The PDK used here is ASAP7 with modified .lib files: the timing, capacitance and power values were changed, while the .lef, .gds and wire RC files are unchanged. All results below are for the modified .lib, and differ from what the original PDK gives.

==> src/rtl/mlsu_pkg.sv <==
// Shared types for the MLSU request sequencer: queued request entry and
// the per-side (load / store) in-flight state.
package mlsu_pkg;

    localparam int unsigned SeqIdWidth     = 5;
    localparam int unsigned SeqTxnCntWidth = 8;

    // One queued matrix request as held in the in-order buffer.
    typedef struct packed {
        logic [SeqIdWidth-1:0]     id;
        logic                      is_load;
        logic [SeqTxnCntWidth-1:0] ntxn;
    } seq_entry_t;

    // State of one dispatch side. DRAIN is only used by the store side for
    // zero-transaction stores, which complete without waiting for B beats.
    typedef enum logic [1:0] {
        IDLE  = 2'd0,
        BUSY  = 2'd1,
        DRAIN = 2'd2
    } seq_side_e;

    // A side can take a new dispatch only when it is idle.
    function automatic logic side_idle(input seq_side_e s);
        return s == IDLE;
    endfunction

endpackage

==> src/rtl/mlsu_seq_fifo.sv <==
// In-order request buffer: Depth-entry synchronous FIFO, no bypass.
// The head entry is presented combinationally from storage, so an entry
// written in cycle N becomes visible at the head in cycle N+1 at the earliest.
module mlsu_seq_fifo
    import mlsu_pkg::*;
#(
    parameter int unsigned Depth   = 4,
    parameter type         entry_t = seq_entry_t
) (
    input  logic   clk_i,
    input  logic   rst_i,
    input  logic   push_i,
    input  entry_t wdata_i,
    input  logic   pop_i,
    output entry_t rdata_o,
    output logic   full_o,
    output logic   empty_o
);

    localparam int unsigned AW = $clog2(Depth);

    entry_t        mem_q [Depth];
    logic [AW-1:0] wr_ptr_q;
    logic [AW-1:0] rd_ptr_q;
    logic [AW:0]   cnt_q;
    logic          do_push;
    logic          do_pop;

    // A full buffer refuses a write even if the head leaves in the same cycle.
    assign full_o  = (cnt_q == (AW+1)'(Depth));
    assign empty_o = (cnt_q == '0);
    assign do_push = push_i && !full_o;
    assign do_pop  = pop_i && !empty_o;
    assign rdata_o = mem_q[rd_ptr_q];

    // Pointer and occupancy bookkeeping; pointers wrap naturally (Depth is a power of 2).
    always_ff @(posedge clk_i) begin
        if (rst_i) begin
            wr_ptr_q <= '0;
            rd_ptr_q <= '0;
            cnt_q    <= '0;
        end else begin
            if (do_push) wr_ptr_q <= wr_ptr_q + AW'(1);
            if (do_pop)  rd_ptr_q <= rd_ptr_q + AW'(1);
            if (do_push && !do_pop)      cnt_q <= cnt_q + (AW+1)'(1);
            else if (do_pop && !do_push) cnt_q <= cnt_q - (AW+1)'(1);
        end
    end

    // Entry storage; payload needs no reset since occupancy gates its use.
    always_ff @(posedge clk_i) begin
        if (do_push) mem_q[wr_ptr_q] <= wdata_i;
    end

endmodule

==> src/rtl/mlsu_req_sequencer.sv <==
// MLSU request sequencer: buffers load/store requests in order, offers the
// head to the load or store unit, tracks one load and one store in flight,
// counts AXI B beats for store completion and emits one-cycle response pulses.
module mlsu_req_sequencer
    import mlsu_pkg::*;
#(
    parameter int unsigned Depth       = 4,
    parameter int unsigned IdWidth     = 5,
    parameter int unsigned TxnCntWidth = 8,
    parameter bit          Concurrent  = 1'b1,
    parameter bit          StrictOrder = 1'b1
) (
    input  logic                   clk_i,
    input  logic                   rst_i,
    input  logic                   req_valid_i,
    output logic                   req_ready_o,
    input  logic [IdWidth-1:0]     req_id_i,
    input  logic                   req_is_load_i,
    input  logic [TxnCntWidth-1:0] req_ntxn_i,
    input  logic                   core_st_pending_i,
    output logic                   ld_valid_o,
    input  logic                   ld_ready_i,
    output logic [IdWidth-1:0]     ld_id_o,
    output logic                   st_valid_o,
    input  logic                   st_ready_i,
    output logic [IdWidth-1:0]     st_id_o,
    output logic [TxnCntWidth-1:0] st_ntxn_o,
    input  logic                   ld_done_i,
    input  logic                   b_valid_i,
    output logic                   b_ready_o,
    output logic                   resp_ld_valid_o,
    output logic                   resp_st_valid_o,
    output logic [2*IdWidth-1:0]   resp_id_o,
    output logic                   err_o
);

    typedef struct packed {
        logic [IdWidth-1:0]     id;
        logic                   is_load;
        logic [TxnCntWidth-1:0] ntxn;
    } entry_t;

    entry_t                 enq_entry;
    entry_t                 head;
    logic                   fifo_full;
    logic                   fifo_empty;
    logic                   fifo_pop;

    seq_side_e              ld_side_q;
    seq_side_e              st_side_q;
    logic [IdWidth-1:0]     ld_id_q;
    logic [IdWidth-1:0]     st_id_q;
    logic [TxnCntWidth-1:0] st_ntxn_q;
    logic [TxnCntWidth-1:0] b_cnt_q;
    logic [TxnCntWidth-1:0] b_cnt_inc;
    logic                   resp_ld_q;
    logic                   resp_st_q;
    logic [IdWidth-1:0]     resp_ld_id_q;
    logic [IdWidth-1:0]     resp_st_id_q;
    logic                   err_q;

    logic                   ld_idle;
    logic                   st_idle;
    logic                   conc_ok;
    logic                   ld_fire;
    logic                   st_fire;

    assign enq_entry = '{id: req_id_i, is_load: req_is_load_i, ntxn: req_ntxn_i};

    mlsu_seq_fifo #(
        .Depth   (Depth),
        .entry_t (entry_t)
    ) u_fifo (
        .clk_i   (clk_i),
        .rst_i   (rst_i),
        .push_i  (req_valid_i),
        .wdata_i (enq_entry),
        .pop_i   (fifo_pop),
        .rdata_o (head),
        .full_o  (fifo_full),
        .empty_o (fifo_empty)
    );

    // Handshakes (request, load dispatch, store dispatch): a transfer happens
    // in the cycle where valid && ready; valid, once raised for an entry, is
    // kept with its payload unchanged until ready. Only the buffer head is
    // ever offered, so a blocked head holds back every younger request.
    assign req_ready_o = !fifo_full;

    assign ld_idle = side_idle(ld_side_q);
    assign st_idle = side_idle(st_side_q);
    assign conc_ok = Concurrent || (ld_idle && st_idle);

    // A load also waits for scalar core stores and, in strict mode, for any
    // in-flight matrix store, so it cannot read stale data.
    assign ld_valid_o = !fifo_empty && head.is_load && ld_idle && !core_st_pending_i
                        && !(StrictOrder && !st_idle) && conc_ok;
    assign st_valid_o = !fifo_empty && !head.is_load && st_idle && conc_ok;

    assign ld_fire  = ld_valid_o && ld_ready_i;
    assign st_fire  = st_valid_o && st_ready_i;
    assign fifo_pop = ld_fire || st_fire;

    assign ld_id_o   = head.id;
    assign st_id_o   = head.id;
    assign st_ntxn_o = head.ntxn;
    assign b_ready_o = 1'b1;

    assign b_cnt_inc = b_cnt_q + TxnCntWidth'(1);

    assign resp_ld_valid_o = resp_ld_q;
    assign resp_st_valid_o = resp_st_q;
    assign resp_id_o       = {resp_st_id_q, resp_ld_id_q};
    assign err_o           = err_q;

    // Load/store side FSMs, B-beat counter, response pulses and sticky error.
    always_ff @(posedge clk_i) begin
        if (rst_i) begin
            ld_side_q    <= IDLE;
            st_side_q    <= IDLE;
            ld_id_q      <= '0;
            st_id_q      <= '0;
            st_ntxn_q    <= '0;
            b_cnt_q      <= '0;
            resp_ld_q    <= 1'b0;
            resp_st_q    <= 1'b0;
            resp_ld_id_q <= '0;
            resp_st_id_q <= '0;
            err_q        <= 1'b0;
        end else begin
            resp_ld_q <= 1'b0;
            resp_st_q <= 1'b0;

            case (ld_side_q)
                IDLE: begin
                    if (ld_fire) begin
                        ld_side_q <= BUSY;
                        ld_id_q   <= head.id;
                    end
                end
                BUSY: begin
                    if (ld_done_i) begin
                        ld_side_q    <= IDLE;
                        resp_ld_q    <= 1'b1;
                        resp_ld_id_q <= ld_id_q;
                    end
                end
                default: ld_side_q <= IDLE;
            endcase

            case (st_side_q)
                IDLE: begin
                    if (st_fire) begin
                        st_id_q   <= head.id;
                        st_ntxn_q <= head.ntxn;
                        b_cnt_q   <= '0;
                        if (head.ntxn == '0) begin
                            // Nothing to wait for: report completion right away.
                            st_side_q    <= DRAIN;
                            resp_st_q    <= 1'b1;
                            resp_st_id_q <= head.id;
                        end else begin
                            st_side_q <= BUSY;
                        end
                    end
                end
                BUSY: begin
                    if (b_valid_i) begin
                        b_cnt_q <= b_cnt_inc;
                        if (b_cnt_inc == st_ntxn_q) begin
                            st_side_q    <= IDLE;
                            resp_st_q    <= 1'b1;
                            resp_st_id_q <= st_id_q;
                        end
                    end
                end
                DRAIN:   st_side_q <= IDLE;
                default: st_side_q <= IDLE;
            endcase

            // Completion events with nothing to complete are protocol errors.
            if ((ld_done_i && ld_side_q != BUSY) || (b_valid_i && st_side_q == IDLE)) begin
                err_q <= 1'b1;
            end
        end
    end

endmodule
==> config.mk <==
export PLATFORM = asap7
export DESIGN_NAME = mlsu_req_sequencer
export DESIGN_NICKNAME = d
export VERILOG_FILES = /design/src/rtl/mlsu_pkg.sv /design/src/rtl/mlsu_seq_fifo.sv /design/src/rtl/mlsu_req_sequencer.sv
export SDC_FILE = /design/constraint.sdc
export NUM_CORES = 1
export LEC_CHECK = 0
export BC_NLDM_LIB_FILES = /design/modified/asap7sc7p5t_AO_RVT_FF_nldm_211120.lib /design/modified/asap7sc7p5t_INVBUF_RVT_FF_nldm_220122.lib /design/modified/asap7sc7p5t_OA_RVT_FF_nldm_211120.lib /design/modified/asap7sc7p5t_SIMPLE_RVT_FF_nldm_211120.lib /design/modified/asap7sc7p5t_SEQ_RVT_FF_nldm_220123.lib
export BUFFER_PORTS_ARGS = -buffer_cell BUFx2_ASAP7_75t_R
export CAP_MARGIN = 20
export CORE_ASPECT_RATIO = 1.25
export CORE_MARGIN = 1
export CORE_UTILIZATION = 45
export CORNER = BC
export DETAILED_ROUTE_END_ITERATION = 16
export PLACE_DENSITY_LB_ADDON = 0.08
export RECOVER_POWER = 100
export SKIP_CTS_REPAIR_TIMING = 1
export SYNTH_ARGS = -nofsm -noshare
export SYNTH_HDL_FRONTEND = slang
export SYNTH_HIERARCHICAL = 1
export SYNTH_MINIMUM_KEEP_SIZE = 0
export SYNTH_SLANG_ARGS = --single-unit
==> constraint.sdc <==
# times in ps, capacitances in fF
create_clock -name clk_i -period 640 [get_ports clk_i]
set_input_delay 160 -clock clk_i [delete_from_list [all_inputs] [get_ports clk_i]]
set_output_delay 160 -clock clk_i [all_outputs]
set_load 0.5 [all_outputs]
==> asap7_excerpts/config.mk <==
# From asap7/config.mk (excerpt)
# A value set with ?= is a default, which the design's own settings replace.
export DONT_USE_CELLS          = *x1p*_ASAP7* *xp*_ASAP7*
export DONT_USE_CELLS          += SDF* ICG*
export MIN_ROUTING_LAYER       ?= M2
export MIN_CLK_ROUTING_LAYER   ?= M4
export MAX_ROUTING_LAYER       ?= M7
==> asap7_excerpts/tech.lef <==
# From asap7/lef/asap7_tech_1x_201209.lef (excerpt)
LAYER M2
  TYPE ROUTING ;
  DIRECTION HORIZONTAL ;
  WIDTH 0.018 ;
  PITCH 0.045 0.036 ;
END M2
LAYER M3
  TYPE ROUTING ;
  DIRECTION VERTICAL ;
  PITCH 0.036 ;
  WIDTH 0.018 ;
END M3
LAYER M4
  TYPE ROUTING ;
  DIRECTION HORIZONTAL ;
  PITCH 0.048 ;
  WIDTH 0.024 ;
END M4
LAYER M5
  TYPE ROUTING ;
  DIRECTION VERTICAL ;
  PITCH 0.048 ;
  WIDTH 0.024 ;
END M5
LAYER M6
  TYPE ROUTING ;
  DIRECTION HORIZONTAL ;
  PITCH 0.064 ;
  WIDTH 0.032 ;
END M6
LAYER M7
  TYPE ROUTING ;
  DIRECTION VERTICAL ;
  PITCH 0.064 ;
  WIDTH 0.032 ;
  TYPE ROUTING ;
  DIRECTION VERTICAL ;
END M7
# From asap7/lef/asap7sc7p5t_28_R_1x_220121a.lef (excerpt)
SITE asap7sc7p5t
  CLASS CORE ;
  SIZE 0.054 BY 0.270 ;
END asap7sc7p5t
==> asap7_excerpts/setRC.tcl <==
# From asap7/setRC.tcl (excerpt)
# kohm/um and fF/um, for estimates until the routed wires are extracted.
set_layer_rc -layer M2 -resistance 4.62311E-02 -capacitance 1.84542E-01
set_layer_rc -layer M3 -resistance 3.63251E-02 -capacitance 1.53955E-01
set_layer_rc -layer M4 -resistance 2.03083E-02 -capacitance 1.89434E-01
set_layer_rc -layer M5 -resistance 1.93005E-02 -capacitance 1.71593E-01
set_layer_rc -layer M6 -resistance 1.18619E-02 -capacitance 1.76146E-01
set_layer_rc -layer M7 -resistance 1.25311E-02 -capacitance 1.47030E-01
set_wire_rc -signal -resistance 3.23151E-02 -capacitance 1.73323E-01
set_wire_rc -clock -resistance 5.13971E-02 -capacitance 1.44549E-01
==> asap7_excerpts/modified/cells.lib <==
/* modified .lib (not the original values) */
/* An excerpt, not the whole library; the values are the modified ones that the flow read. It holds,
   for a selection of cell families, the type with the most instances after synthesis of run 1. It
   also covers part of the worst setup path after synthesis of run 1. Some of that path's arcs have
   their delay table, with only the index points near the path's slews and loads. Of an arc's
   conditions, only those that set its delay on the path are kept. The other tables are samples, cut
   to their first index points. All files have the units and conditions of the first. Everything
   else is left out. */
/* /design/modified/asap7sc7p5t_AO_RVT_FF_nldm_211120.lib (modified) */
library (asap7sc7p5t_AO_RVT_FF_nldm_211120) {
  delay_model : table_lookup;
  capacitive_load_unit (1,ff);
  leakage_power_unit : "1pW";
  time_unit : "1ps";
  voltage_unit : "1V";
  nom_voltage : 0.77;
  lu_table_template (delay_template_7x7_x1) {
    variable_1 : input_net_transition;
    variable_2 : total_output_net_capacitance;
  }
  power_lut_template (power_template_7x7_x1) {
    variable_1 : input_transition_time;
    variable_2 : total_output_net_capacitance;
  }
  cell (AO21x1_ASAP7_75t_R) {
    area : 0.08748;
    leakage_power () {
      value : 136.965;
    }
    pin (Y) {
      direction : output;
      function : "(A1 * A2) + (B)";
      max_capacitance : 46.08;
      internal_power () {
        related_pin : "B";
        when : "(!A1 * !A2)";
        rise_power (power_template_7x7_x1) {
          index_1 ("5, 10, 20");
          index_2 ("0.72, 1.44, 2.88");
          values ( \
            "0.122072, 0.127815, 0.132795", \
            "0.11621, 0.120936, 0.126091", \
            "0.112778, 0.117062, 0.122506" \
          );
        }
      }
    }
    pin (A1) {
      direction : input;
      capacitance : 0.731609;
    }
    pin (A2) {
      direction : input;
      capacitance : 0.748324;
    }
    pin (B) {
      direction : input;
      capacitance : 0.748666;
    }
  }
  cell (AOI21x1_ASAP7_75t_R) {
    area : 0.11664;
    pin (Y) {
      direction : output;
      function : "(!A1 * !B) + (!A2 * !B)";
      max_capacitance : 23.04;
      timing () {
        related_pin : "A2";
        timing_sense : negative_unate;
        timing_type : combinational;
        cell_rise (delay_template_7x7_x1) {
          index_1 ("5, 10, 20, 40");
          index_2 ("0.72, 1.44");
          values ( \
            "9.92449, 12.3637", \
            "11.4959, 13.9683", \
            "13.8657, 16.7223", \
            "17.2748, 20.7355" \
          );
        }
      }
    }
    pin (A1) {
      direction : input;
      capacitance : 1.46295;
    }
    pin (A2) {
      direction : input;
      capacitance : 1.28593;
    }
    pin (B) {
      direction : input;
      capacitance : 1.46511;
    }
  }
}
/* /design/modified/asap7sc7p5t_INVBUF_RVT_FF_nldm_220122.lib (modified) */
library (asap7sc7p5t_INVBUF_RVT_FF_nldm_211120) {
  lu_table_template (delay_template_7x7_x1) {
    variable_1 : input_net_transition;
    variable_2 : total_output_net_capacitance;
  }
  cell (BUFx2_ASAP7_75t_R) {
    area : 0.0729;
    leakage_power () {
      value : 178.306;
    }
    pin (Y) {
      direction : output;
      function : "A";
      max_capacitance : 92.16;
      timing () {
        related_pin : "A";
        timing_sense : positive_unate;
        timing_type : combinational;
        cell_fall (delay_template_7x7_x1) {
          index_1 ("5, 10, 20, 40, 80");
          index_2 ("5.76, 11.52, 23.04, 46.08");
          values ( \
            "28.9373, 39.2809, 59.3343, 99.2426", \
            "31.3366, 41.6771, 61.7528, 101.648", \
            "36.0108, 46.2883, 66.353, 106.274", \
            "43.4803, 53.8929, 73.9831, 113.872", \
            "53.7799, 64.4808, 84.5177, 124.343" \
          );
        }
      }
    }
    pin (A) {
      direction : input;
      capacitance : 0.767466;
    }
  }
  cell (INVx1_ASAP7_75t_R) {
    area : 0.04374;
    leakage_power () {
      value : 39.7918;
    }
    pin (Y) {
      direction : output;
      function : "!A";
      max_capacitance : 46.08;
      timing () {
        related_pin : "A";
        timing_sense : negative_unate;
        timing_type : combinational;
        cell_fall (delay_template_7x7_x1) {
          index_1 ("80, 160, 320");
          index_2 ("0.72, 1.44, 2.88, 5.76");
          values ( \
            "22.3998, 31.8932, 46.3605, 68.7599", \
            "27.1045, 39.7675, 59.1794, 88.4783", \
            "30.8148, 47.7766, 73.8211, 113.838" \
          );
        }
      }
    }
    pin (A) {
      direction : input;
      capacitance : 0.711065;
    }
  }
}
/* /design/modified/asap7sc7p5t_OA_RVT_FF_nldm_211120.lib (modified) */
library (asap7sc7p5t_OA_RVT_FF_nldm_211120) {
  lu_table_template (delay_template_7x7_x1) {
    variable_1 : input_net_transition;
    variable_2 : total_output_net_capacitance;
  }
  power_lut_template (power_template_7x7_x1) {
    variable_1 : input_transition_time;
    variable_2 : total_output_net_capacitance;
  }
  cell (OA211x2_ASAP7_75t_R) {
    area : 0.11664;
    leakage_power () {
      value : 257.096;
    }
    pin (Y) {
      direction : output;
      function : "(A1 * B * C) + (A2 * B * C)";
      max_capacitance : 92.16;
      timing () {
        related_pin : "A2";
        timing_sense : positive_unate;
        timing_type : combinational;
        cell_fall (delay_template_7x7_x1) {
          index_1 ("20, 40, 80");
          index_2 ("1.44, 2.88");
          values ( \
            "34.0694, 37.636", \
            "41.2861, 44.8236", \
            "52.0596, 55.8139" \
          );
        }
      }
      internal_power () {
        related_pin : "C";
        when : "(!A1 * A2 * B)";
        rise_power (power_template_7x7_x1) {
          index_1 ("5, 10, 20");
          index_2 ("1.44, 2.88, 5.76");
          values ( \
            "0.227359, 0.233302, 0.24245", \
            "0.22525, 0.230993, 0.24022", \
            "0.222633, 0.227485, 0.230314" \
          );
        }
      }
    }
    pin (A1) {
      direction : input;
      capacitance : 0.784691;
    }
    pin (A2) {
      direction : input;
      capacitance : 0.827108;
    }
    pin (B) {
      direction : input;
      capacitance : 0.633675;
    }
    pin (C) {
      direction : input;
      capacitance : 0.648528;
    }
  }
}
/* /design/modified/asap7sc7p5t_SIMPLE_RVT_FF_nldm_211120.lib (modified) */
library (asap7sc7p5t_SIMPLE_RVT_FF_nldm_250407) {
  lu_table_template (delay_template_7x7) {
    variable_1 : input_net_transition;
    variable_2 : total_output_net_capacitance;
  }
  cell (AND3x1_ASAP7_75t_R) {
    area : 0.08748;
    cell_leakage_power : 155.402;
    leakage_power () {
      value : 155.402;
    }
    pin (Y) {
      direction : output;
      function : "(A * B * C)";
      max_capacitance : 46.08;
    }
    pin (A) {
      direction : input;
      capacitance : 0.731721;
    }
    pin (B) {
      direction : input;
      capacitance : 0.685941;
    }
    pin (C) {
      direction : input;
      capacitance : 0.722867;
    }
  }
  cell (AND4x1_ASAP7_75t_R) {
    area : 0.10206;
    pin (Y) {
      direction : output;
      function : "(A * B * C * D)";
      max_capacitance : 46.08;
      timing () {
        related_pin : "C";
        timing_sense : positive_unate;
        timing_type : combinational;
        cell_fall (delay_template_7x7) {
          index_1 ("10, 20");
          index_2 ("0.72, 1.44");
          values ( \
            "15.477, 17.7688", \
            "18.8712, 21.1934" \
          );
        }
      }
    }
    pin (A) {
      direction : input;
      capacitance : 0.736501;
    }
    pin (B) {
      direction : input;
      capacitance : 0.687522;
    }
    pin (C) {
      direction : input;
      capacitance : 0.685564;
    }
    pin (D) {
      direction : input;
      capacitance : 0.705663;
    }
  }
  cell (FAx1_ASAP7_75t_R) {
    area : 0.20412;
    cell_leakage_power : 205.056;
    leakage_power () {
      value : 205.056;
    }
    pin (CON) {
      direction : output;
      function : "(!A * !B) + (!A * !CI) + (!B * !CI)";
      max_capacitance : 46.08;
      timing () {
        related_pin : "CI";
        timing_sense : negative_unate;
        timing_type : combinational;
        when : "(!A * B)";
        cell_rise (delay_template_7x7) {
          index_1 ("10, 20, 40");
          index_2 ("1.44, 2.88, 5.76");
          values ( \
            "35.17, 49.4299, 77.4477", \
            "40.9001, 55.1747, 83.2948", \
            "51.9254, 67.049, 95.1823" \
          );
        }
      }
    }
    pin (SN) {
      direction : output;
      function : "(A * B * !CI) + (A * !B * CI) + (!A * B * CI) + (!A * !B * !CI)";
      max_capacitance : 46.08;
    }
    pin (A) {
      direction : input;
      capacitance : 2.26804;
    }
    pin (B) {
      direction : input;
      capacitance : 2.4886;
    }
    pin (CI) {
      direction : input;
      capacitance : 1.83293;
    }
  }
  cell (NAND2x1_ASAP7_75t_R) {
    area : 0.08748;
    cell_leakage_power : 98.5808;
    leakage_power () {
      value : 98.5808;
    }
    pin (Y) {
      direction : output;
      function : "(!A) + (!B)";
      max_capacitance : 46.08;
      timing () {
        related_pin : "A";
        timing_sense : negative_unate;
        timing_type : combinational;
        cell_rise (delay_template_7x7) {
          index_1 ("10, 20, 40");
          index_2 ("5.76, 11.52");
          values ( \
            "26.4509, 43.936", \
            "30.4197, 47.9524", \
            "38.5135, 56.0464" \
          );
        }
      }
    }
    pin (A) {
      direction : input;
      capacitance : 1.31636;
    }
    pin (B) {
      direction : input;
      capacitance : 1.31827;
    }
  }
  cell (NOR2x1_ASAP7_75t_R) {
    area : 0.08748;
    cell_leakage_power : 110.095;
    leakage_power () {
      value : 110.095;
    }
    pin (Y) {
      direction : output;
      function : "(!A * !B)";
      max_capacitance : 46.08;
      timing () {
        related_pin : "A";
        timing_sense : negative_unate;
        timing_type : combinational;
        cell_rise (delay_template_7x7) {
          index_1 ("5, 10, 20");
          index_2 ("0.72, 1.44");
          values ( \
            "11.189, 14.3042", \
            "13.1988, 16.4134", \
            "15.7881, 19.6208" \
          );
        }
      }
    }
    pin (A) {
      direction : input;
      capacitance : 1.12212;
    }
    pin (B) {
      direction : input;
      capacitance : 1.13732;
    }
  }
  cell (OR3x1_ASAP7_75t_R) {
    area : 0.08748;
    pin (Y) {
      direction : output;
      function : "(A) + (B) + (C)";
      max_capacitance : 46.08;
      timing () {
        related_pin : "B";
        timing_sense : positive_unate;
        timing_type : combinational;
        cell_fall (delay_template_7x7) {
          index_1 ("20, 40, 80");
          index_2 ("0.72, 1.44, 2.88");
          values ( \
            "24.7223, 27.5336, 32.222", \
            "28.5863, 31.49, 36.332", \
            "34.5917, 37.6376, 42.5827" \
          );
        }
      }
    }
    pin (A) {
      direction : input;
      capacitance : 0.960932;
    }
    pin (B) {
      direction : input;
      capacitance : 0.901385;
    }
    pin (C) {
      direction : input;
      capacitance : 0.950014;
    }
  }
  cell (OR4x1_ASAP7_75t_R) {
    area : 0.10206;
    cell_leakage_power : 91.5087;
    leakage_power () {
      value : 91.5087;
    }
    pin (Y) {
      direction : output;
      function : "(A) + (B) + (C) + (D)";
      max_capacitance : 46.08;
    }
    pin (A) {
      direction : input;
      capacitance : 0.965687;
    }
    pin (B) {
      direction : input;
      capacitance : 0.902058;
    }
    pin (C) {
      direction : input;
      capacitance : 0.900131;
    }
    pin (D) {
      direction : input;
      capacitance : 0.926751;
    }
  }
  cell (TIEHIx1_ASAP7_75t_R) {
    area : 0.04374;
    cell_leakage_power : 1.02917;
    leakage_power () {
      value : 1.02917;
    }
    pin (H) {
      direction : output;
      function : "1";
    }
  }
  cell (XOR2x2_ASAP7_75t_R) {
    area : 0.16038;
    cell_leakage_power : 205.036;
    leakage_power () {
      value : 205.036;
    }
    pin (Y) {
      direction : output;
      function : "(A * !B) + (!A * B)";
      max_capacitance : 92.16;
      timing () {
        related_pin : "A";
        timing_sense : non_unate;
        timing_type : combinational;
        cell_rise (delay_template_7x7) {
          index_1 ("5, 10, 20");
          index_2 ("1.44, 2.88");
          values ( \
            "47.8806, 53.2393", \
            "50.9221, 56.2893", \
            "56.2116, 61.5833" \
          );
        }
      }
    }
    pin (A) {
      direction : input;
      capacitance : 1.27466;
    }
    pin (B) {
      direction : input;
      capacitance : 1.38463;
    }
  }
}
/* /design/modified/asap7sc7p5t_SEQ_RVT_FF_nldm_220123.lib (modified) */
library (asap7sc7p5t_SEQ_RVT_FF_nldm_220123) {
  lu_table_template (delay_template_7x7) {
    variable_1 : input_net_transition;
    variable_2 : total_output_net_capacitance;
  }
  power_lut_template (passive_power_template_7x1) {
    variable_1 : input_transition_time;
  }
  cell (DFFHQNx1_ASAP7_75t_R) {
    area : 0.2916;
    leakage_power () {
      value : 340.577;
    }
    pin (QN) {
      direction : output;
      function : "IQN";
      max_capacitance : 46.08;
      timing () {
        related_pin : "CLK";
        timing_sense : non_unate;
        timing_type : rising_edge;
        cell_fall (delay_template_7x7) {
          index_1 ("5, 10, 20");
          index_2 ("1.44, 2.88, 5.76");
          values ( \
            "73.7253, 85.6249, 103.877", \
            "76.8732, 88.7757, 107.025", \
            "82.4682, 94.3581, 112.614" \
          );
        }
      }
    }
    pin (CLK) {
      direction : input;
      capacitance : 0.783015;
      internal_power () {
        when : "(!D * !QN)";
        fall_power (passive_power_template_7x1) {
          index_1 ("5, 10");
          values ( \
            "0.693441, 0.687844" \
          );
        }
      }
    }
    pin (D) {
      direction : input;
      capacitance : 0.932025;
    }
    ff (IQN,IQNN) {
      clocked_on : "CLK";
      next_state : "!D";
    }
  }
}
(results with the modified .lib)
## Cells and area after synthesis of run 1, for the excerpt's cell types

Instances and area:

| library cell | count | area of all instances (µm²) |
|---|---|---|
| DFFHQNx1 | 107 | 31.201 |
| INVx1 | 86 | 3.762 |
| AO21x1 | 75 | 6.561 |
| NAND2x1 | 56 | 4.899 |
| OA211x2 | 55 | 6.415 |
| NOR2x1 | 35 | 3.062 |
| AND3x1 | 34 | 2.974 |
| BUFx2 | 27 | 1.968 |
| OR4x1 | 11 | 1.123 |
| OR3x1 | 9 | 0.787 |
| XOR2x2 | 7 | 1.123 |
| AOI21x1 | 6 | 0.700 |
| AND4x1 | 5 | 0.510 |
| FAx1 | 1 | 0.204 |
| TIEHIx1 | 1 | 0.044 |
| other types (22) | 103 | 11.985 |
| all cells | 618 | 77.318 |

## Cell delays on the worst setup path before layout of run 1

No wires, ideal clock.

| start of the path | value |
|---|---|
| kind | reg-to-reg |
| launch clock arrival | 0.0 ps |

Arcs:

| library cell | arc | transitions | input slew (ps) | load (fF) | cell delay (ps) | arrival at the output (ps) |
|---|---|---|---|---|---|---|
| DFFHQNx1 | CLK to QN | rise to fall | 0.0 | 1.53 | 71.4 | 71.4 |
| BUFx2 | A to Y | fall to fall | 36.7 | 11.13 | 51.9 | 123.3 |
| BUFx2 | A to Y | fall to fall | 45.8 | 9.25 | 51.3 | 174.6 |
| OA211x2 | A2 to Y | fall to fall | 39.5 | 0.75 | 39.4 | 214.0 |
| AO21x1 | B to Y | fall to fall | 12.3 | 3.08 | 30.2 | 244.2 |
| OR4x1 | B to Y | fall to fall | 24.5 | 1.53 | 34.0 | 278.2 |
| BUFx2 | A to Y | fall to fall | 15.8 | 12.21 | 45.5 | 323.7 |
| BUFx2 | A to Y | fall to fall | 49.0 | 8.72 | 51.2 | 374.9 |
| NAND2x1 | A to Y | fall to rise | 37.8 | 5.78 | 37.7 | 412.6 |
| AOI21x1 | A1 to Y | rise to fall | 50.4 | 1.83 | 22.4 | 435.0 |
| FAx1 | CI to CON | fall to rise | 28.1 | 3.25 | 63.7 | 498.6 |
| INVx1 | A to Y | rise to fall | 133.8 | 1.85 | 42.3 | 540.9 |
| OR3x1 | B to Y | fall to fall | 60.9 | 0.67 | 31.5 | 572.5 |
| AND4x1 | C to Y | fall to fall | 10.4 | 1.29 | 17.4 | 589.9 |
| AOI21x1 | A2 to Y | fall to rise | 10.5 | 0.93 | 12.4 | 602.2 |

| at the end point | value |
|---|---|
| data arrival time | 602.2 ps |
| required time | 611.3 ps |
| setup slack | 9.1 ps |

(results with the modified .lib)
==> parameters.txt, run 1 <==
Parameter                              Value

Drt
  Count of nets left with antenna violations after detail routing ... 0
  Wire length on M3 ... 785 µm
  Residual DRC ... 0
  Count of vias placed by the detailed router ... 5161
  Violation count after the first detailed-route iteration ... 87
  Mean routed wirelength per cell ... 1.99 µm
  Initial DRT Pass Iterations ... 4
  Drt total wl ... 1.51 mm
  Routed length on M2 ... 602 µm
  Avg Vias per Cell ... 6.80
  Total length of routed M4 wires ... 92 µm

Power
  LEAKAGE ... 101 nW
  Power share of the combinational group ... 49.7%
  Switching power ... 522 µW
  Proportion of power drawn by the clock network ... 13.6%
  Sequential Power Share ... 36.7%
  Largest voltage drop on the vdd net ... 3.37 mV
  Internal power component ... 782 µW
  Switching power share of the total ... 40.0%
  Pwr Density ... 15800 mW/mm²

Synthesis
  Main combinational cell family by area after synthesis ... compound AO/OA/AOI/OAI gates
  Syn Inst Count ... 618
  Number of unique standard cell types used by synthesis ... 37
  Mapped Area ... 77.3 µm²
  Area share of and/or/nand/nor cells after synthesis ... 20.8%
  Synth async-reset ratio ... 0%
  Synth Area per Inst ... 0.125 µm²
  Compound-cell area share of the yosys netlist ... 24.9%
  Post-synthesis adder-cell area fraction ... 0.264%
  Sequential cell area fraction in the yosys report ... 40.4%
  Fraction of synthesized cell area in xor and xnor cells ... 2.70%
  Total of flip-flops plus latches after synthesis ... 107
  Leading register cell type out of synthesis ... DFFHQNx1
  Synthesized net count ... 641
  Number of warnings issued by yosys ... 33

STA
  Final cycle utilization of the critical path ... 92.9%
  Count of endpoints failing setup in the final report ... 0
  Setup TNS Final ... 0 ps
  Hold Violations, Final ... 0
  Worst slew margin relative to its limit ... -21.2%
  Slew at the pin with the worst max-slew slack ... 388 ps
  Unrepaired setup endpoints after global routing ... false
  Clock skew ... 7.45 ps
  Post-layout minimum cycle time ... 595 ps
  Peak clock frequency supported by timing ... 1680 MHz
  Slew Viols, Final ... 40

CTS
  Latest clock arrival within the worst-skew pair ... 86 ps
  Clock tree from TritonCTS ... built
  Clk sinks ... 107
  H-Tree Level Count ... 3
  Maximum root-to-sink buffer count ... 2
  CTS Root Cell ... BUFx4
  Total CTS buffers ... 9
  Clock transition at path regs ... 44 ps

Global route
  Combined global-route utilization of all metal layers ... 8.15%
  Congestion Overflow GR ... 0
  Pin count of the biggest net entering global routing ... 53
  Global-route wire length before repair ... 2.40 mm
  Vias in the first global route ... 4785

Floorplan
  Row count ... 53
  Horizontal die dimension ... 13.7 µm
  Die span in y ... 16.7 µm
  Core Area ... 167 µm²
  Count of pins on the block boundary ... 57
  Area enclosed by the die boundary ... 229 µm²
  Initial cell density of the core ... 46.3%

Finish
  Count of antenna diodes in the layout ... 0
  Commonest cells after routing, fill and taps aside ... DFFHQNx1, INVx1, AO21x1
  Count of nets after finishing ... 671
  Most frequent standard cell in the layout excluding fill and tap cells ... DFFHQNx1
  Fraction of layout instances using a drive strength above 1 ... 32.0%
  Core utilization of the finished layout ... 49.3%
  Area Overhead vs Synth ... 6.41%

Hold path
  Hold Path Class ... primary input to register
  Min-Delay Path Depth ... 2
  Hold path endpoint ... u_fifo/mem_q[1][1]
  Hold Startpoint ... req_ntxn_i[1]

Critical path
  Sort of element at the end of the critical path ... output pin
  Worst-case register-to-register setup slack ... 73 ps
  R2r endpoint ... u_fifo/cnt_q[2]
  Data arrival time at the worst-slack endpoint ... 435 ps
  Kind of critical path ... register to output pin
  Critical path fanouts, max ... 52
  Startpoint type of the worst setup path ... register
  Count of cells along the worst register-to-register path ... 12
  Worst Path Required ... 480 ps

Placement
  Final Wtd Congestion ... 0.538
  HPWL reported at the end of detailed placement ... 1.06 mm
  IO Port Bufs ... 55

Outcome
  Failing checks ... slew limit
  Status ... finished, violations left

Job
  Number of violations of the max-capacitance limit ... 0
registers in the layout (all words and copies together), names as in the netlist, named ones only:
name / count
st_id_q: 5
u_fifo/rd_ptr_q: 2
ld_side_q: 1
st_ntxn_q: 8
resp_st_valid_o: 1
err_o: 1
resp_ld_valid_o: 1
resp_ld_id_q: 5
resp_st_id_q: 5
u_fifo/wr_ptr_q: 2
b_cnt_q: 8
ld_id_q: 5
u_fifo/mem_q: 56
st_side_q: 2
u_fifo/cnt_q: 3
area by class of cell:
type | instances | area, µm²
Clock buffer | 10 | 1.04
Clock inverter | 6 | 0.656
Fill cell | 908 | 84.6
Inverter | 87 | 3.81
Multi-Input combinational cell | 377 | 37.5
Sequential cell | 107 | 31.2
Tap cell | 106 | 3.09
Tie cell | 1 | 0.0437
Timing Repair Buffer | 65 | 4.90
synth_stat cells, types with 2 or more instances:
master	number	area, µm²
AND3x1	34	2.97
NOR2x1	35	3.06
BUFx3	6	0.525
NAND2x2	3	0.437
BUFx6f	8	1.17
OR3x1	9	0.787
OAI21x1	6	0.700
NOR2x2	2	0.292
AND4x1	5	0.510
AND2x2	11	0.962
AND5x1	2	0.233
BUFx12f	2	0.525
AOI21x1	6	0.700
AO21x2	16	1.63
BUFx4f	3	0.350
BUFx2	27	1.97
NAND2x1	56	4.90
OR5x1	3	0.350
INVx1	86	3.76
DFFHQNx1	107	31.2
XOR2x2	7	1.12
OA21x2	26	2.65
XNOR2x2	6	0.962
OR4x1	11	1.12
AO21x1	75	6.56
OA211x2	55	6.42
routing by layer:
metal	share of wire (%)	global-route usage [%]
M2	40	17.2
M3	52	17.7
M4	6.1	2.14
M5	2.2	2.39
M6	0	0
M7	0	0
critical path: stages, from the launching register on:
cell      delay, ps
DFFHQNx3        132
BUFx6f           65
OA211x2          57
AO21x1           39
BUFx2            33
logic make-up (layout without fill, tap and decap cells):
kind of cell               Yosys count  in the layout
AOI/OAI and AO/OA                  188            188
xor gates and xnor gates            13             13
adders and majority gates            1              1
buffers and inverters              133            168
DFF                                107            107
other                                1              1
and+or+nand+nor                    175            175
through the flow:
stage | setup WS, ps | instance area (µm²) | hold slack [ps] | cells | total power, mW
2_1_floorplan | 9.11 | 77.3 | 89.0 | 618 | 1.06
3_3_place_gp | 103 | 80.9 | 92.2 | 743 | 1.14
3_5_place_dp | 93.8 | 80.9 | 92.2 | 743 | 1.14
4_1_cts | 46.1 | 82.6 | 85.3 | 759 | 1.31
5_1_grt | 30.2 | 82.3 | 81.5 | 759 | 1.35
6_report | 45.5 | 82.3 | 88.0 | 759 | 1.30
worst max path at each step:
| stage | slack, ps | start | to | cells after the start |
|---|---|---|---|---|
| floorplan | 9 | register | u_fifo/cnt_q[2] | 14 |
| detailed placement | 94 | core_st_pending_i | u_fifo/cnt_q[2] | 11 |
| CTS | 46 | register | st_id_o[0] | 4 |
| global placement | 103 | core_st_pending_i | u_fifo/cnt_q[2] | 11 |
| finish | 45 | register | ld_id_o[4] | 4 |
| global route | 30 | register | ld_id_o[0] | 4 |
power by group through the flow:
stage	clock, mW	sequential [mW]	combinational, mW
global placement	0	0.489	0.648
floorplan	0	0.488	0.569
global route	0.187	0.485	0.678
CTS	0.179	0.480	0.653
detailed placement	0	0.489	0.650
finish	0.177	0.479	0.648
Power figures use the tool's default switching activity.
==> run 2, diff against run 1 <==
CORE_ASPECT_RATIO = default   (was 1.25)
(results with the modified .lib)
==> run 2 against run 1 <==
The flow still finishes with violations (slew limit). Routed wire length up 0.20%. Via count up 2.7%. Combinational power hardly changed. Register-to-register slack worse by 2 ps. Clock-buffer cell count down 1. First-iteration DRC count is 6.9% higher. Power grew 0.60%. Non-clock buffer count did not move. Critical path depth did not move.
==> parameters.txt, run 2 (synthesized netlist as in run 1, its figures left out) <==
Parameter                              Value

Finish
  Count of nets after finishing ... 671 (unchanged)
  Max reg flops ... 56 (unchanged)
  Fraction of layout instances using a drive strength above 1 ... 32.2% (+0.15 points)
  Commonest cells after routing, fill and taps aside ... DFFHQNx1, INVx1, AO21x1
  Area Overhead vs Synth ... 6.75%
  Most frequent standard cell in the layout excluding fill and tap cells ... DFFHQNx1
  Most flop-heavy register ... u_fifo/mem_q
  Largest registers ... u_fifo/mem_q x56, b_cnt_q x8, st_ntxn_q x8
  Seq. cell area ... 31.2 µm² (unchanged)
  Number of fill cells in the layout ... 911 (+0.33%)
  Layout Cells excl Fill ... 749 (-1.3%)
  Count of antenna diodes in the layout ... 0 (unchanged)
  Area taken by multi-input logic gates ... 37.5 µm² (unchanged)

Power
  LEAKAGE ... 101 nW (about the same)
  Switching power ... 528 µW (+1.1%)
  Power share of the combinational group ... 49.4% (-0.3 points)
  Switching power share of the total ... 40.3% (+0.21 points)
  Sequential Power Share ... 36.7% (about the same)
  Proportion of power drawn by the clock network ... 13.9% (+0.3 points)
  Internal power component ... 784 µW (+0.24%)
  Pwr Density ... 15900 mW/mm² (+0.28%)
  Largest voltage drop on the vdd net ... 3.06 mV (-9.3%)

Floorplan
  Horizontal die dimension ... 15.1 µm (+10%)
  Core Area ... 169 µm² (+1.5%)
  Count of pins on the block boundary ... 57 (unchanged)
  Row count ... 48 (-9.4%)
  Initial cell density of the core ... 45.7% (-0.67 points)
  Area enclosed by the die boundary ... 228 µm² (-0.15%)
  Die span in y ... 15.1 µm (-9.3%)

STA
  Slew at the pin with the worst max-slew slack ... 435 ps (+46.7 ps)
  Count of endpoints failing setup in the final report ... 0 (unchanged)
  Hold Violations, Final ... 0 (unchanged)
  Setup TNS Final ... 0 ps (unchanged)
  Worst slew margin relative to its limit ... -35.8% (-15 points)
  Slew Viols, Final ... 43 (+7.5%)
  Peak clock frequency supported by timing ... 1700 MHz (+1.3%)
  Post-route setup slack ... 52.8 ps (+7.34 ps)
  Unrepaired setup endpoints after global routing ... false
  Clock skew ... 9.33 ps (+1.88 ps)
  Post-layout minimum cycle time ... 587 ps (-7.34 ps)
  Final cycle utilization of the critical path ... 91.8% (-1.1 points)

Placement
  IO Port Bufs ... 55 (unchanged)
  Count of placed standard cells including taps ... 733 (-1.3%)
  Final Wtd Congestion ... 0.564 (+4.8%)
  HPWL reported at the end of detailed placement ... 1.06 mm (about the same)
  Placement-stage worst setup slack ... 88.9 ps (-4.91 ps)

Critical path
  Startpoint type of the worst setup path ... register
  Data arrival time at the worst-slack endpoint ... 427 ps (-7 ps)
  Sort of element at the end of the critical path ... output pin
  Cell with the largest stage delay on the worst path ... DFFHQNx3
  Count of cells along the worst register-to-register path ... 12 (unchanged)
  Worst-case register-to-register setup slack ... 71 ps (-2 ps)
  Capture point of the worst path ... ld_id_o[4]
  Worst Path Required ... 480 ps (about the same)
  Kind of critical path ... register to output pin
  Ordered list of cells on the worst path ... BUFx3 -> OA211x2 -> AO21x1 -> BUFx2
  Maximum single-stage delay on the critical path ... 134 ps (about the same)
  Critical path fanouts, max ... 24 (-54%)
  R2r endpoint ... u_fifo/cnt_q[2]

Drt
  Count of nets left with antenna violations after detail routing ... 0 (unchanged)
  Count of vias placed by the detailed router ... 5298 (+2.7%)
  Violation count after the first detailed-route iteration ... 93 (+6.9%)
  Drt total wl ... 1.52 mm (+0.20%)
  Mean routed wirelength per cell ... 2.03 µm (+1.5%)
  Avg Vias per Cell ... 7.07 (+4.0%)
  Initial DRT Pass Iterations ... 4 (unchanged)
  Residual DRC ... 0 (unchanged)

CTS
  Clock transition at path regs ... 50 ps (+6 ps)
  Total CTS buffers ... 9 (unchanged)
  H-Tree Level Count ... 3 (unchanged)
  Clk sinks ... 107 (unchanged)
  Latest clock arrival within the worst-skew pair ... 89 ps (+3 ps)
  Maximum root-to-sink buffer count ... 2 (unchanged)
  Clock tree from TritonCTS ... built
  CTS Root Cell ... BUFx4

Global route
  Vias in the first global route ... 4893 (+2.3%)
  Global-route wire length before repair ... 2.42 mm (+0.92%)
  Pin count of the biggest net entering global routing ... 43 (-19%)
  Combined global-route utilization of all metal layers ... 8.27% (+0.11 points)
  Congestion Overflow GR ... 0 (unchanged)

Job
  Number of violations of the max-capacitance limit ... 0 (unchanged)

Hold path
  Hold Path Class ... primary input to register

Outcome
  Status ... finished, violations left
  Failing checks ... slew limit
-- run 2: worst min path at each step --
| stage | startpoint | end | depth (start not counted) |
|---|---|---|---|
| after CTS | req_ntxn_i[1] | u_fifo/mem_q[1][1] | 2 |
| after global placement | u_fifo/rd_ptr_q[0] | u_fifo/rd_ptr_q[0] | 2 |
| final | req_ntxn_i[0] | u_fifo/mem_q[3][0] | 2 |
| after floorplan | u_fifo/rd_ptr_q[0] | register | 2 |
| after global routing | req_ntxn_i[1] | u_fifo/mem_q[1][1] | 2 |
| after detailed placement | u_fifo/rd_ptr_q[0] | u_fifo/rd_ptr_q[0] | 2 |
-- run 2: layer usage --
metal | up-vias | routed length [µm] | global-route usage (%)
M7 | - | 0 | 0
M6 | 0 | 0 | 0
M5 | 0 | 45 | 1.95
M4 | 54 | 110 | 2.79
M3 | 267 | 732 | 16.7
M2 | 2853 | 628 | 18.7
M1 | 2124 | - | -
-- run 2: cell type report --
| cell class | count | share of cell area, % |
|---|---|---|
| inverter | 87 | 4.66 |
| clock buffer | 9 | 1.11 |
| sequential | 107 | 37.8 |
| tie | 1 | 0.0530 |
| clock inverter | 7 | 1.61 |
| timing repair buffer | 65 | 5.88 |
| tap | 96 | 3.39 |
| multi-input combinational | 377 | 45.5 |
-- run 2: critical path: cells and delay by family, from the launching register on --
kind | cells | cell delay, ps
compound gates | 2 | 92
buf+inv | 2 | 99
flops | 1 | 134
-- run 2: power groups by stage --
stage                     Combinational (mW)  Clock [mW]  Sequential [mW]
final                                  0.648       0.183            0.481
after global routing                   0.678       0.191            0.488
after CTS                              0.652       0.184            0.482
after detailed placement               0.649           0            0.492
after global placement                 0.646           0            0.491
after floorplan                        0.569           0            0.488
-- run 2: stage by stage --
step / hold WS, ps / utilization, % / instance area [µm²] / power (mW)
after detailed placement: 92.6 / 47.5 / 80.5 / 1.14
after global placement: 91.9 / 47.5 / 80.5 / 1.14
after floorplan: 89.0 / - / 77.3 / 1.06
final: 82.3 / 48.7 / 82.5 / 1.31
after global routing: 79.4 / 48.7 / 82.5 / 1.36
after CTS: 81.7 / 48.9 / 82.8 / 1.32
==> run 3, diff against run 2 <==
BUFFER_PORTS_ARGS = default   (was -buffer_cell BUFx2_ASAP7_75t_R)
DONT_BUFFER_PORTS = 1   (was default)
(results with the modified .lib)
==> run 3 against run 2 <==
Critical path type is now register to register. Critical path depth up 7. Largest cell class unchanged. Sequential cell count is the same. Utilization is 2.3 points lower. Non-clock buffer count shrank 55. Clock skew is 1.1 ps lower. Hold slack worse by 34 ps. Power shrank 3.6%. The run still ends with slew limit unresolved.
==> parameters.txt, run 3 (synthesized netlist as in run 1, its figures left out) <==
Parameter                              Value

STA
  Count of endpoints failing setup in the final report ... 0 (unchanged)
  Peak clock frequency supported by timing ... 1710 MHz (+0.41%)
  Slew Viols, Final ... 43 (unchanged)
  Post-layout minimum cycle time ... 585 ps (-2.39 ps)
  Final cycle utilization of the critical path ... 91.4% (-0.37 points)
  Hold Worst Slack ... 47.9 ps (-34.4 ps)
  Slew at the pin with the worst max-slew slack ... 418 ps (-16.4 ps)
  Worst slew margin relative to its limit ... -30.7% (+5.1 points)
  Hold Violations, Final ... 0 (unchanged)
  Setup TNS Final ... 0 ps (unchanged)
  Clock skew ... 8.25 ps (-1.08 ps)
  Post-route setup slack ... 55.2 ps (+2.39 ps)
  Unrepaired setup endpoints after global routing ... false

Finish
  Most frequent standard cell in the layout excluding fill and tap cells ... DFFHQNx1
  Commonest cells after routing, fill and taps aside ... DFFHQNx1, INVx1, AO21x1
  Largest registers ... u_fifo/mem_q x56, b_cnt_q x8, st_ntxn_q x8
  Area taken by multi-input logic gates ... 37.5 µm² (unchanged)
  Number of fill cells in the layout ... 894 (-1.9%)
  Seq. cell area ... 31.2 µm² (unchanged)
  Core utilization of the finished layout ... 46.4% (-2.3 points)
  Count of nets after finishing ... 616 (-8.2%)
  Fraction of layout instances using a drive strength above 1 ... 25.8% (-6.4 points)
  Most flop-heavy register ... u_fifo/mem_q
  Post-route standard cell area excluding fillers ... 78.6 µm² (-4.8%)
  Layout Cells excl Fill ... 694 (-7.3%)
  Count of antenna diodes in the layout ... 0 (unchanged)
  Max reg flops ... 56 (unchanged)
  Area Overhead vs Synth ... 1.68%

Placement
  IO Port Bufs ... 0 (-100%)
  Placement-stage worst setup slack ... 72.6 ps (-16.3 ps)
  Count of placed standard cells including taps ... 678 (-7.5%)
  Final Wtd Congestion ... 0.569 (+0.82%)
  Standard cell area after detailed placement ... 76.5 µm² (-5.0%)
  HPWL reported at the end of detailed placement ... 1.02 mm (-4.3%)

Floorplan
  Area enclosed by the die boundary ... 228 µm² (unchanged)
  Horizontal die dimension ... 15.1 µm (unchanged)
  Row count ... 48 (unchanged)
  Core Area ... 169 µm² (unchanged)
  Count of pins on the block boundary ... 57 (unchanged)
  Initial cell density of the core ... 45.7% (unchanged)
  Die span in y ... 15.1 µm (unchanged)

Critical path
  Cell with the largest stage delay on the worst path ... DFFHQNx1
  Family with the most delay on the worst path ... simple AND/OR/NAND/NOR gates
  Count of cells along the worst register-to-register path ... 11 (-1)
  Worst Path Required ... 705 ps (+225 ps)
  Critical path buffer and inverter count ... 2 (unchanged)
  Ordered list of cells on the worst path ... INVx1 -> AO21x1 -> AND5x1 -> NAND2x1 -> NAND2x1 -> AOI21x1 -> FAx1 -> INVx1 -> OR3x1 -> AND4x1 -> AOI21x1
  R2r endpoint ... u_fifo/cnt_q[2]
  Capture point of the worst path ... u_fifo/cnt_q[2]
  Critical path depth ... 11 (+7)
  Critical path fanouts, max ... 9 (-63%)
  Maximum single-stage delay on the critical path ... 132 ps (about the same)
  Data arrival time at the worst-slack endpoint ... 650 ps (+223 ps)
  Worst-case register-to-register setup slack ... 55 ps (-16 ps)
  Kind of critical path ... register to register
  Sort of element at the end of the critical path ... register
  Startpoint type of the worst setup path ... register

Global route
  Combined global-route utilization of all metal layers ... 7.81% (-0.46 points)
  Vias in the first global route ... 4484 (-8.4%)
  Congestion Overflow GR ... 0 (unchanged)
  Global-route wire length before repair ... 2.26 mm (-6.6%)
  Pin count of the biggest net entering global routing ... 43 (unchanged)

CTS
  Latest clock arrival within the worst-skew pair ... 88 ps (-2 ps)
  CTS Root Cell ... BUFx4
  Clock transition at path regs ... 49 ps (about the same)
  Clock tree from TritonCTS ... built
  Clk sinks ... 107 (unchanged)
  H-Tree Level Count ... 3 (unchanged)
  Total CTS buffers ... 9 (unchanged)
  Maximum root-to-sink buffer count ... 2 (unchanged)

Power
  Total power consumption of the routed design ... 1.27 mW (-3.6%)
  Largest voltage drop on the vdd net ... 2.80 mV (-8.3%)
  Pwr Density ... 16100 mW/mm² (+1.2%)
  LEAKAGE ... 95.3 nW (-5.8%)

Drt
  Mean routed wirelength per cell ... 2.10 µm (+3.7%)
  Residual DRC ... 0 (unchanged)
  Avg Vias per Cell ... 7.07 (about the same)
  Count of nets left with antenna violations after detail routing ... 0 (unchanged)
  Initial DRT Pass Iterations ... 3 (-1)
  Count of vias placed by the detailed router ... 4905 (-7.4%)
  Drt total wl ... 1.46 mm (-3.9%)
  Violation count after the first detailed-route iteration ... 134 (+44%)

Outcome
  Status ... finished, violations left
  Failing checks ... slew limit

Hold path
  Hold Path Class ... primary input to register
  Hold Startpoint ... rst_i

Job
  Number of violations of the max-capacitance limit ... 0 (unchanged)
## run 3: changes by cell type in the layout (fill, tap and decap cells not counted), sizes merged
cell,before,now
INV,91,90
BUF,74,20
## run 3: worst min-delay path by stage
stage                         end  depth (start not counted)
2_1_floorplan            register                          2
3_3_place_gp   u_fifo/rd_ptr_q[0]                          2
3_5_place_dp   u_fifo/rd_ptr_q[0]                          2
4_1_cts        u_fifo/wr_ptr_q[1]                          1
5_1_grt        u_fifo/wr_ptr_q[1]                          1
6_report       u_fifo/wr_ptr_q[1]                          1
## run 3: routing by layer
layer	up-vias	wire length [µm]	global-route usage [%]
M1	2014	-	-
M5	0	47	2.09
M3	196	693	15.7
M7	-	0	0
M4	49	107	2.96
M2	2646	610	17.2
M6	0	0	0
## run 3: worst register-to-register path, stage by stage, from the launching register on
cell and delay (ps):
DFFHQNx1 132, INVx1 47, AO21x1 34, AND5x1 58, NAND2x1 40, NAND2x1 47
AOI21x1 27, FAx1 71, INVx1 43, OR3x1 32, AND4x1 19, AOI21x1 13
## run 3: area by class of cell
cell class / instances / area share (%)
clock inverters: 6 / 1.78
flip-flops and latches: 107 / 39.7
multi-input cells: 377 / 47.7
tie cells: 1 / 0.0556
clock buffers: 10 / 1.32
inverters: 87 / 4.84
well taps: 96 / 3.56
repair buffers: 10 / 1.00
## run 3: where the power goes
part           switching [mW]  total [mW]  internal, mW
Sequential             0.0729       0.480         0.407
Clock                   0.129       0.186        0.0577
Combinational           0.308       0.599         0.291
Total                   0.510        1.27         0.755
